<file path="config.mk">
export PLATFORM = ihp-sg13g2
export DESIGN_NAME = ikaopm_acc_timing
export DESIGN_NICKNAME = d
export VERILOG_FILES = /design/src/rtl/ikaopm_acc_timing.sv
export SDC_FILE = /design/constraint.sdc
export NUM_CORES = 1
export LEC_CHECK = 0
export ABC_AREA = 1
export BUFFER_PORTS_ARGS = -buffer_cell sg13g2_buf_2
export CORE_AREA = 25 25 88 91
export CTS_CLUSTER_SIZE = 6
export DETAILED_ROUTE_END_ITERATION = 8
export DIE_AREA = 0 0 113 116
export GPL_TIMING_DRIVEN = 0
export PLACE_DENSITY_LB_ADDON = 0.12
export RECOVER_POWER = 50
export SETUP_SLACK_MARGIN = 0.02
export SLEW_MARGIN = 30
export SYNTH_ARGS = -nofsm -noshare
export SYNTH_HDL_FRONTEND = slang
export SYNTH_SLANG_ARGS = --single-unit
</file>
<file path="constraint.sdc">
create_clock -name i_EMUCLK -period 1.8 [get_ports i_EMUCLK]
set_input_delay 0.54 -clock i_EMUCLK [delete_from_list [all_inputs] [get_ports i_EMUCLK]]
set_output_delay 0.54 -clock i_EMUCLK [all_outputs]
set_load 0.05 [all_outputs]
</file>
<file path="src/rtl/ikaopm_acc_timing.sv">
// ----------------------------------------------------------------------------
// ikaopm_acc_timing
// Timing sequencer for the R/L sound accumulator and output serializer.
// It divides the emulator master clock into the phi1 positive- and
// negative-edge clock enables. It also runs the 32-step master cycle counter
// and produces the registered cycle strobes. These are consumed by the
// accumulator, the PISO/SO path and the external DAC sample-and-hold.
//
// Ports:
//   i_EMUCLK          emulator master clock
//   i_MRST            synchronous reset, active-high, highest priority
//   i_STALL           emulation pause, freezes all sequencing
//   i_CYCLE_RESYNC    level request, restarts master cycle count at 0
//   o_phi1_PCEN_n     phi1 positive-edge clock enable (active-low)
//   o_phi1_NCEN_n     phi1 negative-edge clock enable (active-low)
//   o_MCYC            current master cycle number 0..31
//   o_CYCLE_12        o_MCYC == 12
//   o_CYCLE_29        o_MCYC == 29
//   o_CYCLE_00_16     o_MCYC is 0 or 16
//   o_CYCLE_06_22     o_MCYC is 6 or 22
//   o_CYCLE_01_TO_16  1 <= o_MCYC <= 16
//   o_SH1             DAC sample-hold 1, o_MCYC 24..31
//   o_SH2             DAC sample-hold 2, o_MCYC 8..15
//   o_SAMPLE_STB      one EMUCLK pulse per 32-cycle frame
// ----------------------------------------------------------------------------
module ikaopm_acc_timing #(
   parameter int DIV = 4
) (
   input  logic       i_EMUCLK,
   input  logic       i_MRST,
   input  logic       i_STALL,
   input  logic       i_CYCLE_RESYNC,
   output logic       o_phi1_PCEN_n,
   output logic       o_phi1_NCEN_n,
   output logic [4:0] o_MCYC,
   output logic       o_CYCLE_12,
   output logic       o_CYCLE_29,
   output logic       o_CYCLE_00_16,
   output logic       o_CYCLE_06_22,
   output logic       o_CYCLE_01_TO_16,
   output logic       o_SH1,
   output logic       o_SH2,
   output logic       o_SAMPLE_STB
);

   generate
      if ((DIV < 2) || ((DIV % 2) != 0)) begin : g_bad_div
         $error("ikaopm_acc_timing: DIV must be even and >= 2");
      end
   endgenerate

   localparam int PW = (DIV <= 2) ? 1 : $clog2(DIV);
   localparam logic [PW-1:0] P_LAST = PW'(DIV - 1);
   localparam logic [PW-1:0] P_NCEN = PW'(DIV / 2);
   // Phase displayed in the period that follows the NCEN-low period; the
   // edge that loads it is the edge that ends NCEN-low.
   localparam logic [PW-1:0] P_ADV  = PW'(((DIV / 2) + 1) % DIV);

   // Decode bundle ordering: {c12, c29, c00_16, c06_22, c01_to_16, sh1, sh2}
   function automatic logic [6:0] decode_mc(input logic [4:0] mc);
      logic [6:0] d;
      d[6] = (mc == 5'd12);
      d[5] = (mc == 5'd29);
      d[4] = (mc == 5'd0) || (mc == 5'd16);
      d[3] = (mc == 5'd6) || (mc == 5'd22);
      d[2] = (mc >= 5'd1) && (mc <= 5'd16);
      d[1] = (mc >= 5'd24);
      d[0] = (mc >= 5'd8) && (mc <= 5'd15);
      return d;
   endfunction

   // cnt_r holds the prescaler phase that the next un-stalled edge will
   // display. Freezing it during a stall makes the enable sequence resume
   // with no skipped or duplicated phase.
   logic [PW-1:0] cnt_r;
   logic [PW-1:0] cnt_next_s;
   logic [4:0]    mc_r;
   logic [4:0]    mc_next_s;
   logic          armed_r;   // set once an NCEN-low period has been issued
   logic          adv_s;
   logic          stb_s;
   logic [6:0]    dec_r;
   logic          pcen_n_r;
   logic          ncen_n_r;
   logic          stb_r;

   // Next-state terms for the prescaler, the cycle counter and the frame strobe
   always_comb begin
      cnt_next_s = '0;
      mc_next_s  = '0;
      adv_s      = 1'b0;
      stb_s      = 1'b0;
      if (cnt_r == P_LAST) begin
         cnt_next_s = '0;
      end else begin
         cnt_next_s = cnt_r + PW'(1);
      end
      if (i_CYCLE_RESYNC) begin
         mc_next_s = 5'd0;
      end else begin
         mc_next_s = mc_r + 5'd1;
      end
      // armed_r keeps DIV=2 (P_ADV==0) from advancing on the first edge
      // after reset, before any NCEN-low period has been issued.
      adv_s = armed_r && (cnt_r == P_ADV);
      stb_s = (cnt_r == P_NCEN) && (mc_r == 5'd31) && !i_CYCLE_RESYNC;
   end

   // Sequencer state and registered outputs
   always_ff @(posedge i_EMUCLK) begin
      if (i_MRST) begin
         cnt_r    <= '0;
         mc_r     <= 5'd0;
         armed_r  <= 1'b0;
         dec_r    <= 7'd0;
         pcen_n_r <= 1'b1;
         ncen_n_r <= 1'b1;
         stb_r    <= 1'b0;
      end else if (i_STALL) begin
         pcen_n_r <= 1'b1;
         ncen_n_r <= 1'b1;
         stb_r    <= 1'b0;
      end else begin
         cnt_r    <= cnt_next_s;
         pcen_n_r <= (cnt_r != '0);
         ncen_n_r <= (cnt_r != P_NCEN);
         stb_r    <= stb_s;
         if (cnt_r == P_NCEN) begin
            armed_r <= 1'b1;
         end
         if (adv_s) begin
            mc_r  <= mc_next_s;
            dec_r <= decode_mc(mc_next_s);
         end
      end
   end

   assign o_phi1_PCEN_n    = pcen_n_r;
   assign o_phi1_NCEN_n    = ncen_n_r;
   assign o_MCYC           = mc_r;
   assign o_CYCLE_12       = dec_r[6];
   assign o_CYCLE_29       = dec_r[5];
   assign o_CYCLE_00_16    = dec_r[4];
   assign o_CYCLE_06_22    = dec_r[3];
   assign o_CYCLE_01_TO_16 = dec_r[2];
   assign o_SH1            = dec_r[1];
   assign o_SH2            = dec_r[0];
   assign o_SAMPLE_STB     = stb_r;

endmodule
</file>
==> results.cfg, run 1 <==
[worst_setup_path]
cp.depth = 10
path_max_fanout = 8
critPathCaptureType = flip-flop
start_kind = primary input
r2r_start = cnt_r[1]$_SDFFE_PP0N_
reg2reg_depth = 8
r2r_setup_slack_ns = 0.61
cp_data_arrival_time_ns = 1.49
max_stage_delay_ns = 0.18
path_delay_family = buffers and inverters
worstPathRequired_ns = 1.86
crit_chain = buf_1 -> inv_4 -> nand2_2 -> nor3_2 -> inv_4 -> buf_8 -> buf_1 -> a21oi_2 -> nand3_1 -> a21oi_1
crit_slowest_cell = nor3_2
path_buf_inv = 5
r2r_end = dec_r[6]$_SDFFE_PP0P_
critPathKind = primary input to flip-flop

[min_path]
min_path_type = flip-flop to flip-flop
hold_path_depth = 2
min_from = dec_r[1]$_SDFFE_PP0P_
min_to = dec_r[1]$_SDFFE_PP0P_

[sta]
timing.final.crit_share = 0.793
slew_headroom = 0.911
rsz0062_at_grt = false
drv_fanout = 0
tightestPinTransition_ns = 0.223
setup_viol = 0
fin_crit_ns = 1.43
fmax_mhz = 701
finalHoldViolations = 0
final_max_slew_viol_count = 0
finalSetupTns_ns = 0
setup_ws_ns = 0.373
skew_ns = 0.0103

[synth]
syn_avg_cell_area_sq_um = 16.6
synth.area.top_cells = dfrbpq_1, a21oi_1, nand2_1
netlist_area_sq_um = 1560
synth_top_cell_area_share = 0.566
synthFlopType = dfrbpq_1
yosys_warnings = 1
ys_ff_latch = 18
synthCells = 94
synth_cell_type_count = 21
yosys.area.top_type = dfrbpq_1
yosysSeqAreaShare = 0.566

[grt]
grt_pass1_vias = 700
grt.overflow.total = 0
grt_max_degree = 9
grt_pass1_wl_um = 4310
grt_usage = 0.0315
antenna_found_initial = 0

[pwr]
p_leak_nw = 132
ir_worst_vdd_uv = 2880
p_comb_frac = 0.035
power_density_nw_per_um2 = 377
p_int_w = 0.000604
swShare = 0.152
pwr-share-clk = 0.204
p_seq_frac = 0.761
p_sw_w = 0.000108

[placed_design]
dp.cells = 131
dp_hpwl_um = 2180
post-place-ws_ns = 0.203
placed_area_sq_um = 1860
portBuffers = 18
place.gp.congestion = 0.506

[die]
start_util = 0.389
die_y_um = 116
die-area_sq_um = 13100
ios = 19
nWellTaps = 0
fp-row-count = 17
coreArea_sq_um = 4010
die_width_um = 113

[layout]
multi_input_area_sq_um = 544
fill_cells = 274
layout.nets = 142
final_cell_area_sq_um = 1890
antennaDiodeCount = 0
seq_area_sq_um = 882
stdcell_count = 138
layout-drive-gt1-share = 0.174
syn2layout_area_growth_pct = 21.2

[detailed_routing]
viasPerCell = 4.87
wl_per_cell_um = 19.7
routed-wl-metal3_um = 1350
num_vias = 672
dr_wl_metal4_um = 0
drc = 0
wl_metal2_um = 1370
drtAntennaViolNets = 0
drt_iter0_drc = 20
wl_um = 2720
first_pass_iters = 3

[cts]
cts_hold_buf = 0
clkSlewWorstSetupHoldPaths_ns = 0.05
postCtsSetupRepairBufs = 0
worstSkewPairLatency_ns = 0.19
cts_tree = done
cts-htree-levels = 2
clock-sinks = 18
cts_root_buf = buf_2
cts_max_path_buffers = 2
ctsResizeCount = 0
cts_buffers = 5

[flow_run]
drv_cap = 0

[run_status]
status = finished clean
## cells by family (layout without fill, tap and decap cells)
| kind of cell | Yosys count | count (layout) | share of synthesized area |
|---|---|---|---|
| and+or+nand+nor | 42 | 42 | 0.239 |
| AOI/OAI and AO/OA | 18 | 18 | 0.111 |
| DFF | 18 | 18 | 0.566 |
| buffers and inverters | 15 | 42 | 0.0803 |
| other | 1 | 18 | 0.00466 |
## per-stage QoR
step	utilization	power (W)	hold WS [ns]
2_1_floorplan	-	0.000567	0.291
3_3_place_gp	0.460	0.000575	0.290
3_5_place_dp	0.464	0.000576	0.292
4_1_cts	0.478	0.000719	0.308
5_1_grt	0.471	0.000739	0.330
6_report	0.471	0.000712	0.303
## per-layer routing
| layer | vias to the layer above | GRT usage | part of all wire |
|---|---|---|---|
| Metal5 | - | 0 | 0 |
| Metal4 | 0 | 0 | 0 |
| Metal3 | 0 | 0.0568 | 0.50 |
| Metal2 | 281 | 0.0700 | 0.50 |
| Metal1 | 391 | - | - |
## power by group through the flow
stage / clock network, W / registers (W) / logic (W)
6_report: 0.000145 / 0.000541 / 0.0000249
5_1_grt: 0.000171 / 0.000540 / 0.0000285
4_1_cts: 0.000151 / 0.000541 / 0.0000264
3_5_place_dp: 0 / 0.000550 / 0.0000263
3_3_place_gp: 0 / 0.000550 / 0.0000254
2_1_floorplan: 0 / 0.000553 / 0.0000142
## layout by cell type (no fill, tap or decap)
master | synthesis | final
nand3_1 | 4 | 4
inv_1 | 10 | 12
buf_1 | 0 | 14
inv_4 | 3 | 3
a21oi_2 | 1 | 1
nor2_1 | 10 | 10
a21oi_1 | 11 | 11
nand3b_1 | 1 | 1
a22oi_1 | 2 | 2
buf_2 | 0 | 12
tiehi | 1 | 18
nor4_1 | 1 | 1
nor3_1 | 6 | 6
buf_8 | 1 | 1
o21ai_1 | 4 | 4
dfrbpq_1 | 18 | 18
nand2_1 | 12 | 12
or2_1 | 1 | 1
nor2b_2 | 1 | 1
nand2_2 | 3 | 3
nor2_2 | 1 | 1
nor3_2 | 2 | 2
## cell type report
cell class,instances,area share
Multi-Input combinational cell,60,0.288
Sequential cell,18,0.467
Tie cell,18,0.0692
Buffer,2,0.0163
Clock buffer,5,0.0240
Clock inverter,2,0.00576
Inverter,13,0.0461
Timing Repair Buffer,20,0.0836
## registers in the layout (all words and copies together) (netlist names)
register	count
o_phi1_NCEN_n	1
armed_r	1
o_SAMPLE_STB	1
dec_r	7
cnt_r	2
o_phi1_PCEN_n	1
o_MCYC	5
## tightest hold or removal path, delay by kind of cell, from the launching register on
kind	cells	cell delay (ns)
AOI/OAI and AO/OA	1	0.05
and+or+nand+nor	1	0.04
DFF	1	0.18
## cells in the mapped netlist (2+ instances only)
cell,number
dfrbpq_1,18
nand3_1,4
nand2_2,3
a21oi_1,11
o21ai_1,4
nor3_2,2
inv_1,10
nor3_1,6
nor2_1,10
inv_4,3
a22oi_1,2
nand2_1,12
## worst max-delay path by stage
stage	from	endpoint	slack (ns)
floorplan	i_STALL	dec_r[6]$_SDFFE_PP0P_	0.57
global placement	i_STALL	dec_r[6]$_SDFFE_PP0P_	0.39
detailed placement	i_STALL	dec_r[6]$_SDFFE_PP0P_	0.20
finish	i_STALL	dec_r[6]$_SDFFE_PP0P_	0.37
CTS	i_STALL	dec_r[6]$_SDFFE_PP0P_	0.40
global route	i_STALL	dec_r[6]$_SDFFE_PP0P_	0.28
(Power assumes the default switching activity.)
==> run 2: changes to the inputs <==
--- a/config.mk
+++ b/config.mk
@@ -5,7 +5,7 @@
 export SDC_FILE = /design/constraint.sdc
 export NUM_CORES = 1
 export LEC_CHECK = 0
-export ABC_AREA = 1
+export ABC_AREA = 0
 export BUFFER_PORTS_ARGS = -buffer_cell sg13g2_buf_2
 export CORE_AREA = 25 25 88 91
 export CTS_CLUSTER_SIZE = 6
==> constraint.sdc (replaced) <==
create_clock -name i_EMUCLK -period 1.3 [get_ports i_EMUCLK]
set_input_delay 0.39 -clock i_EMUCLK [delete_from_list [all_inputs] [get_ports i_EMUCLK]]
set_output_delay 0.39 -clock i_EMUCLK [all_outputs]
set_load 0.05 [all_outputs]
==> results.cfg, run 2 <==
[run_status]
status = finished clean

[detailed_routing]
first_pass_iters = 4
viasPerCell = 5.31
drc = 0
drt_iter0_drc = 81
num_vias = 717
wl_per_cell_um = 21.2
wl_um = 2870
drtAntennaViolNets = 0

[cts]
cts_max_path_buffers = 2
worstSkewPairLatency_ns = 0.19
cts-htree-levels = 2
cts_hold_buf = 0
cts_root_buf = buf_2
cts_buffers = 5
clock-sinks = 18
ctsResizeCount = 0
cts_tree = done
clkSlewWorstSetupHoldPaths_ns = 0.06
postCtsSetupRepairBufs = 0

[grt]
grt_usage = 0.0322
grt_pass1_wl_um = 4500
grt.overflow.total = 0
grt_max_degree = 9
grt_pass1_vias = 752
antenna_found_initial = 0

[synth]
yosys.area.top_type = dfrbpq_1
synthCells = 88
synthSimpleGateAreaFrac = 0.242
synth_xor_area_frac = 0.0191
synth.area.top_cells = dfrbpq_1, a21oi_1, nand2_1
netlist_area_sq_um = 1520
synth_top_cell_area_share = 0.579
syn_avg_cell_area_sq_um = 17.3
ys_ff_latch = 18
synth_compound_area_frac = 0.107
muxShareOfSynthArea = 0
yosys_warnings = 1
yosysSeqAreaShare = 0.579
yosysMostFrequentCell = dfrbpq_1
synth_comb_area_leader = simple AND/OR/NAND/NOR gates
ys_top_cells_by_count = dfrbpq_1, a21oi_1, nand2_1, nand3_1, nor2_1
synthFlopType = dfrbpq_1
synth_cell_type_count = 22

[sta]
slew_headroom = 0.911
setup_ws_ns = 0.136
rsz0062_at_grt = false
drv_fanout = 0
fin_crit_ns = 1.16
skew_ns = 0.00492
finalHoldViolations = 0
final_max_slew_viol_count = 0
tightestPinTransition_ns = 0.223
setup_viol = 0
fmax_mhz = 859
timing.final.crit_share = 0.896

[worst_setup_path]
crit_start = i_STALL
cp_data_arrival_time_ns = 1.23
critPathKind = primary input to flip-flop
path_max_fanout = 8
r2r_setup_slack_ns = 0.14
r2r_start = cnt_r[0]$_SDFFE_PP0N_
critPathCaptureType = flip-flop
crit_end = dec_r[6]$_SDFFE_PP0P_
r2r_end = dec_r[6]$_SDFFE_PP0P_
start_kind = primary input
reg2reg_depth = 6
worstPathRequired_ns = 1.37

[placed_design]
place.gp.congestion = 0.481
post-place-ws_ns = -0.0537
dp_hpwl_um = 2230
portBuffers = 18

[pwr]
power_density_nw_per_um2 = 526
swShare = 0.151
p_int_w = 0.000840
ir_worst_vdd_uv = 2840
pwr-share-clk = 0.204
p_comb_frac = 0.038
p_leak_nw = 135
p_seq_frac = 0.758
p_sw_w = 0.000150

[layout]
multi_input_area_sq_um = 561
syn2layout_area_growth_pct = 23.7
largest-register = dec_r
largestRegisters = dec_r (7), o_MCYC (5), cnt_r (2)
layout-drive-gt1-share = 0.119
layout.nets = 139
fill_cells = 264
final_cell_mix = dfrbpq_1, tiehi, buf_1
post-route-util = 0.470
seq_area_sq_um = 882
antennaDiodeCount = 0
largest_reg_flops = 7

[die]
die_width_um = 113
coreArea_sq_um = 4010
start_util = 0.380
die_y_um = 116
ios = 19
die-area_sq_um = 13100
nWellTaps = 0
fp-row-count = 17

[flow_run]
drv_cap = 0

[min_path]
min_path_type = flip-flop to flip-flop
==> run 2: changes by cell type after synthesis, sizes merged, moves of 2 or more <==
cell / delta
nand4: +4
inv: -8
nand2b: +3
nand2: -5
nor2: -5
a22oi: -2
nor3: -3
nand3: +3
and3: +2
==> run 2: worst min path at each step <==
stage	start	end	slack (ns)	cells past startpoint
floorplan	armed_r$_SDFFE_PP0P_	armed_r$_SDFFE_PP0P_	0.28	2
global placement	dec_r[4]$_SDFFE_PP0P_	dec_r[4]$_SDFFE_PP0P_	0.28	2
detailed placement	dec_r[4]$_SDFFE_PP0P_	dec_r[4]$_SDFFE_PP0P_	0.29	2
CTS	dec_r[4]$_SDFFE_PP0P_	dec_r[4]$_SDFFE_PP0P_	0.30	2
global route	dec_r[3]$_SDFFE_PP0P_	dec_r[3]$_SDFFE_PP0P_	0.32	2
finish	dec_r[3]$_SDFFE_PP0P_	dec_r[3]$_SDFFE_PP0P_	0.30	2
==> run 2: worst max-delay path: stages <==
cell	delay [ns]
buf_2	0.07
nor2b_2	0.08
and3_1	0.19
buf_8	0.10
buf_1	0.16
nand4_1	0.15
a21oi_1	0.10
==> run 2: layer usage <==
metal / routed length [um] / GRT usage / vias to the layer above
Metal1: - / - / 394
Metal2: 1460 / 0.0756 / 311
Metal3: 1350 / 0.0549 / 12
Metal4: 56 / 0 / 0
Metal5: 0 / 0 / -
==> run 2: cell type report <==
class | instances | share of cell area
Sequential cell | 18 | 0.468
Multi-Input combinational cell | 61 | 0.298
Timing Repair Buffer | 23 | 0.0963
Tie cell | 18 | 0.0694
Clock buffer | 5 | 0.0241
Buffer | 3 | 0.0241
Inverter | 5 | 0.0145
Clock inverter | 2 | 0.00578
==> run 2: cells by family after synthesis <==
logic type                Yosys count
DFF                                18
xor gates and xnor gates            2
and+or+nand+nor                    41
AOI/OAI and AO/OA                  18
buffers and inverters               8
other                               1
==> run 2: metrics by stage <==
| stage | instances | hold slack (ns) | cell area (sq um) | total power, W | setup TNS [ns] |
|---|---|---|---|---|---|
| 4_1_cts | 135 | 0.300 | 1900 | 0.00100 | 0 |
| 5_1_grt | 135 | 0.321 | 1880 | 0.00103 | 0 |
| 6_report | 135 | 0.296 | 1880 | 0.000990 | 0 |
| 3_5_place_dp | 128 | 0.286 | 1850 | 0.000801 | -0.0795 |
| 2_1_floorplan | 105 | 0.284 | 1650 | 0.000787 | 0 |
| 3_3_place_gp | 123 | 0.282 | 1810 | 0.000799 | 0 |
==> run 2: power by group through the flow <==
stage | Combinational (W) | Clock (W) | Sequential [W]
after floorplan | 0.0000206 | 0 | 0.000766
after global placement | 0.0000363 | 0 | 0.000762
after detailed placement | 0.0000384 | 0 | 0.000763
after CTS | 0.0000384 | 0.000212 | 0.000750
after global routing | 0.0000430 | 0.000238 | 0.000749
final | 0.0000380 | 0.000202 | 0.000751
==> run 3: changes to the inputs <==
==> constraint.sdc (replaced) <==
create_clock -name i_EMUCLK -period 1.2 [get_ports i_EMUCLK]
set_input_delay 0.36 -clock i_EMUCLK [delete_from_list [all_inputs] [get_ports i_EMUCLK]]
set_output_delay 0.36 -clock i_EMUCLK [all_outputs]
set_load 0.05 [all_outputs]
==> results.cfg, run 3 (synthesis results as in run 2) <==
[detailed_routing]
dr_wl_metal4_um = 43
wl_metal2_um = 1480
num_vias = 721
first_pass_iters = 4
wl_per_cell_um = 21.0
routed-wl-metal3_um = 1320
drt_iter0_drc = 79
wl_um = 2860
viasPerCell = 5.30
drc = 0
drtAntennaViolNets = 0

[grt]
grt_max_degree = 9
grt.overflow.total = 0
grt_pass1_vias = 752
antenna_found_initial = 0
grt_pass1_wl_um = 4500
grt_usage = 0.0322

[sta]
setup_ws_ns = 0.121
fin_crit_ns = 1.08
hold_slack_ns = 0.296
setup_viol = 0
tightestPinTransition_ns = 0.223
slew_headroom = 0.911
rsz0062_at_grt = false
finalHoldViolations = 0
drv_fanout = 0
skew_ns = 0.00550
fmax_mhz = 926
finalSetupTns_ns = 0
timing.final.crit_share = 0.899
final_max_slew_viol_count = 0

[worst_setup_path]
critPathKind = flip-flop to flip-flop
start_kind = flip-flop
worstPathRequired_ns = 1.27
crit_slowest_cell = dfrbpq_1
crit_chain = nor2b_2 -> and3_2 -> buf_8 -> buf_2 -> nand4_1 -> a21oi_1
cp_data_arrival_time_ns = 1.14
max_stage_delay_ns = 0.20
critPathCaptureType = flip-flop
path_max_fanout = 8

[die]
die-area_sq_um = 13100
coreArea_sq_um = 4010
nWellTaps = 0
die_y_um = 116
die_width_um = 113
ios = 19
start_util = 0.380
fp-row-count = 17

[cts]
clock-sinks = 18
cts_max_path_buffers = 2
cts_buffers = 5
clkSlewWorstSetupHoldPaths_ns = 0.06
cts-htree-levels = 2
cts_tree = done
cts_root_buf = buf_2
worstSkewPairLatency_ns = 0.19
cts_hold_buf = 0

[placed_design]
dp_hpwl_um = 2230
place.gp.congestion = 0.481
post-place-ws_ns = -0.124
portBuffers = 18

[layout]
antennaDiodeCount = 0
syn2layout_area_growth_pct = 24.2
largest-register = dec_r
post-route-util = 0.471
layout.nets = 140
largest_reg_flops = 7
fill_cells = 265
layout-drive-gt1-share = 0.125
largestRegisters = dec_r (7), o_MCYC (5), cnt_r (2)
final_cell_mix = dfrbpq_1, tiehi, buf_1

[pwr]
p_leak_nw = 135
ir_worst_vdd_uv = 3100
power_density_nw_per_um2 = 568
finalPower_w = 0.00107

[flow_run]
drv_cap = 0

[run_status]
status = finished clean

[min_path]
min_path_type = flip-flop to flip-flop
run 3: worst paths after layout:
path	start	to	slack, ns	cells past startpoint
min reg2reg	dec_r[3]$_SDFFE_PP0P_	dec_r[3]$_SDFFE_PP0P_	0.30	2
max	cnt_r[0]$_SDFFE_PP0N_	dec_r[6]$_SDFFE_PP0P_	0.12	6
max reg2reg	cnt_r[0]$_SDFFE_PP0N_	dec_r[6]$_SDFFE_PP0P_	0.12	6
min	dec_r[3]$_SDFFE_PP0P_	dec_r[3]$_SDFFE_PP0P_	0.30	2
run 3: area by class of cell:
| type | count | area (sq um) | share of cell area |
|---|---|---|---|
| Multi-Input combinational cell | 61 | 561 | 0.297 |
| Sequential cell | 18 | 882 | 0.466 |
| Tie cell | 18 | 131 | 0.0691 |
| Clock inverter | 2 | 10.9 | 0.00576 |
| Inverter | 5 | 27.2 | 0.0144 |
| Clock buffer | 5 | 45.4 | 0.0240 |
| Buffer | 3 | 45.4 | 0.0240 |
| Timing Repair Buffer | 24 | 189 | 0.0998 |
run 3: report_power, final:
part           total [W]  switching [W]  internal [W]
logic          0.0000411      0.0000279     0.0000133
registers       0.000813     0.00000374      0.000809
clock network   0.000219       0.000131     0.0000877
total            0.00107       0.000163      0.000910
run 3: routing by layer:
metal / GRT usage / share of wire
Metal5: 0 / 0.0056
Metal4: 0 / 0.015
Metal2: 0.0756 / 0.52
Metal3: 0.0549 / 0.46
run 3: through the flow:
stage	instance area (sq um)	std cells
4_1_cts	1900	135
3_5_place_dp	1850	128
5_1_grt	1890	136
3_3_place_gp	1810	123
2_1_floorplan	1650	105
6_report	1890	136
run 3: worst max-delay path, delay by kind of cell, from the launching register on:
| kind | cells | cell delay [ns] |
|---|---|---|
| AO/OA/AOI/OAI | 1 | 0.10 |
| buffers and inverters | 2 | 0.19 |
| flip-flops | 1 | 0.20 |
| AND/OR/NAND/NOR | 3 | 0.46 |
run 3: timing repair:
item,CTS,global route
setup endpoints to repair,0,5
resized for setup,0,1
endpoints found under the hold margin,0,0
setup buffers,0,1
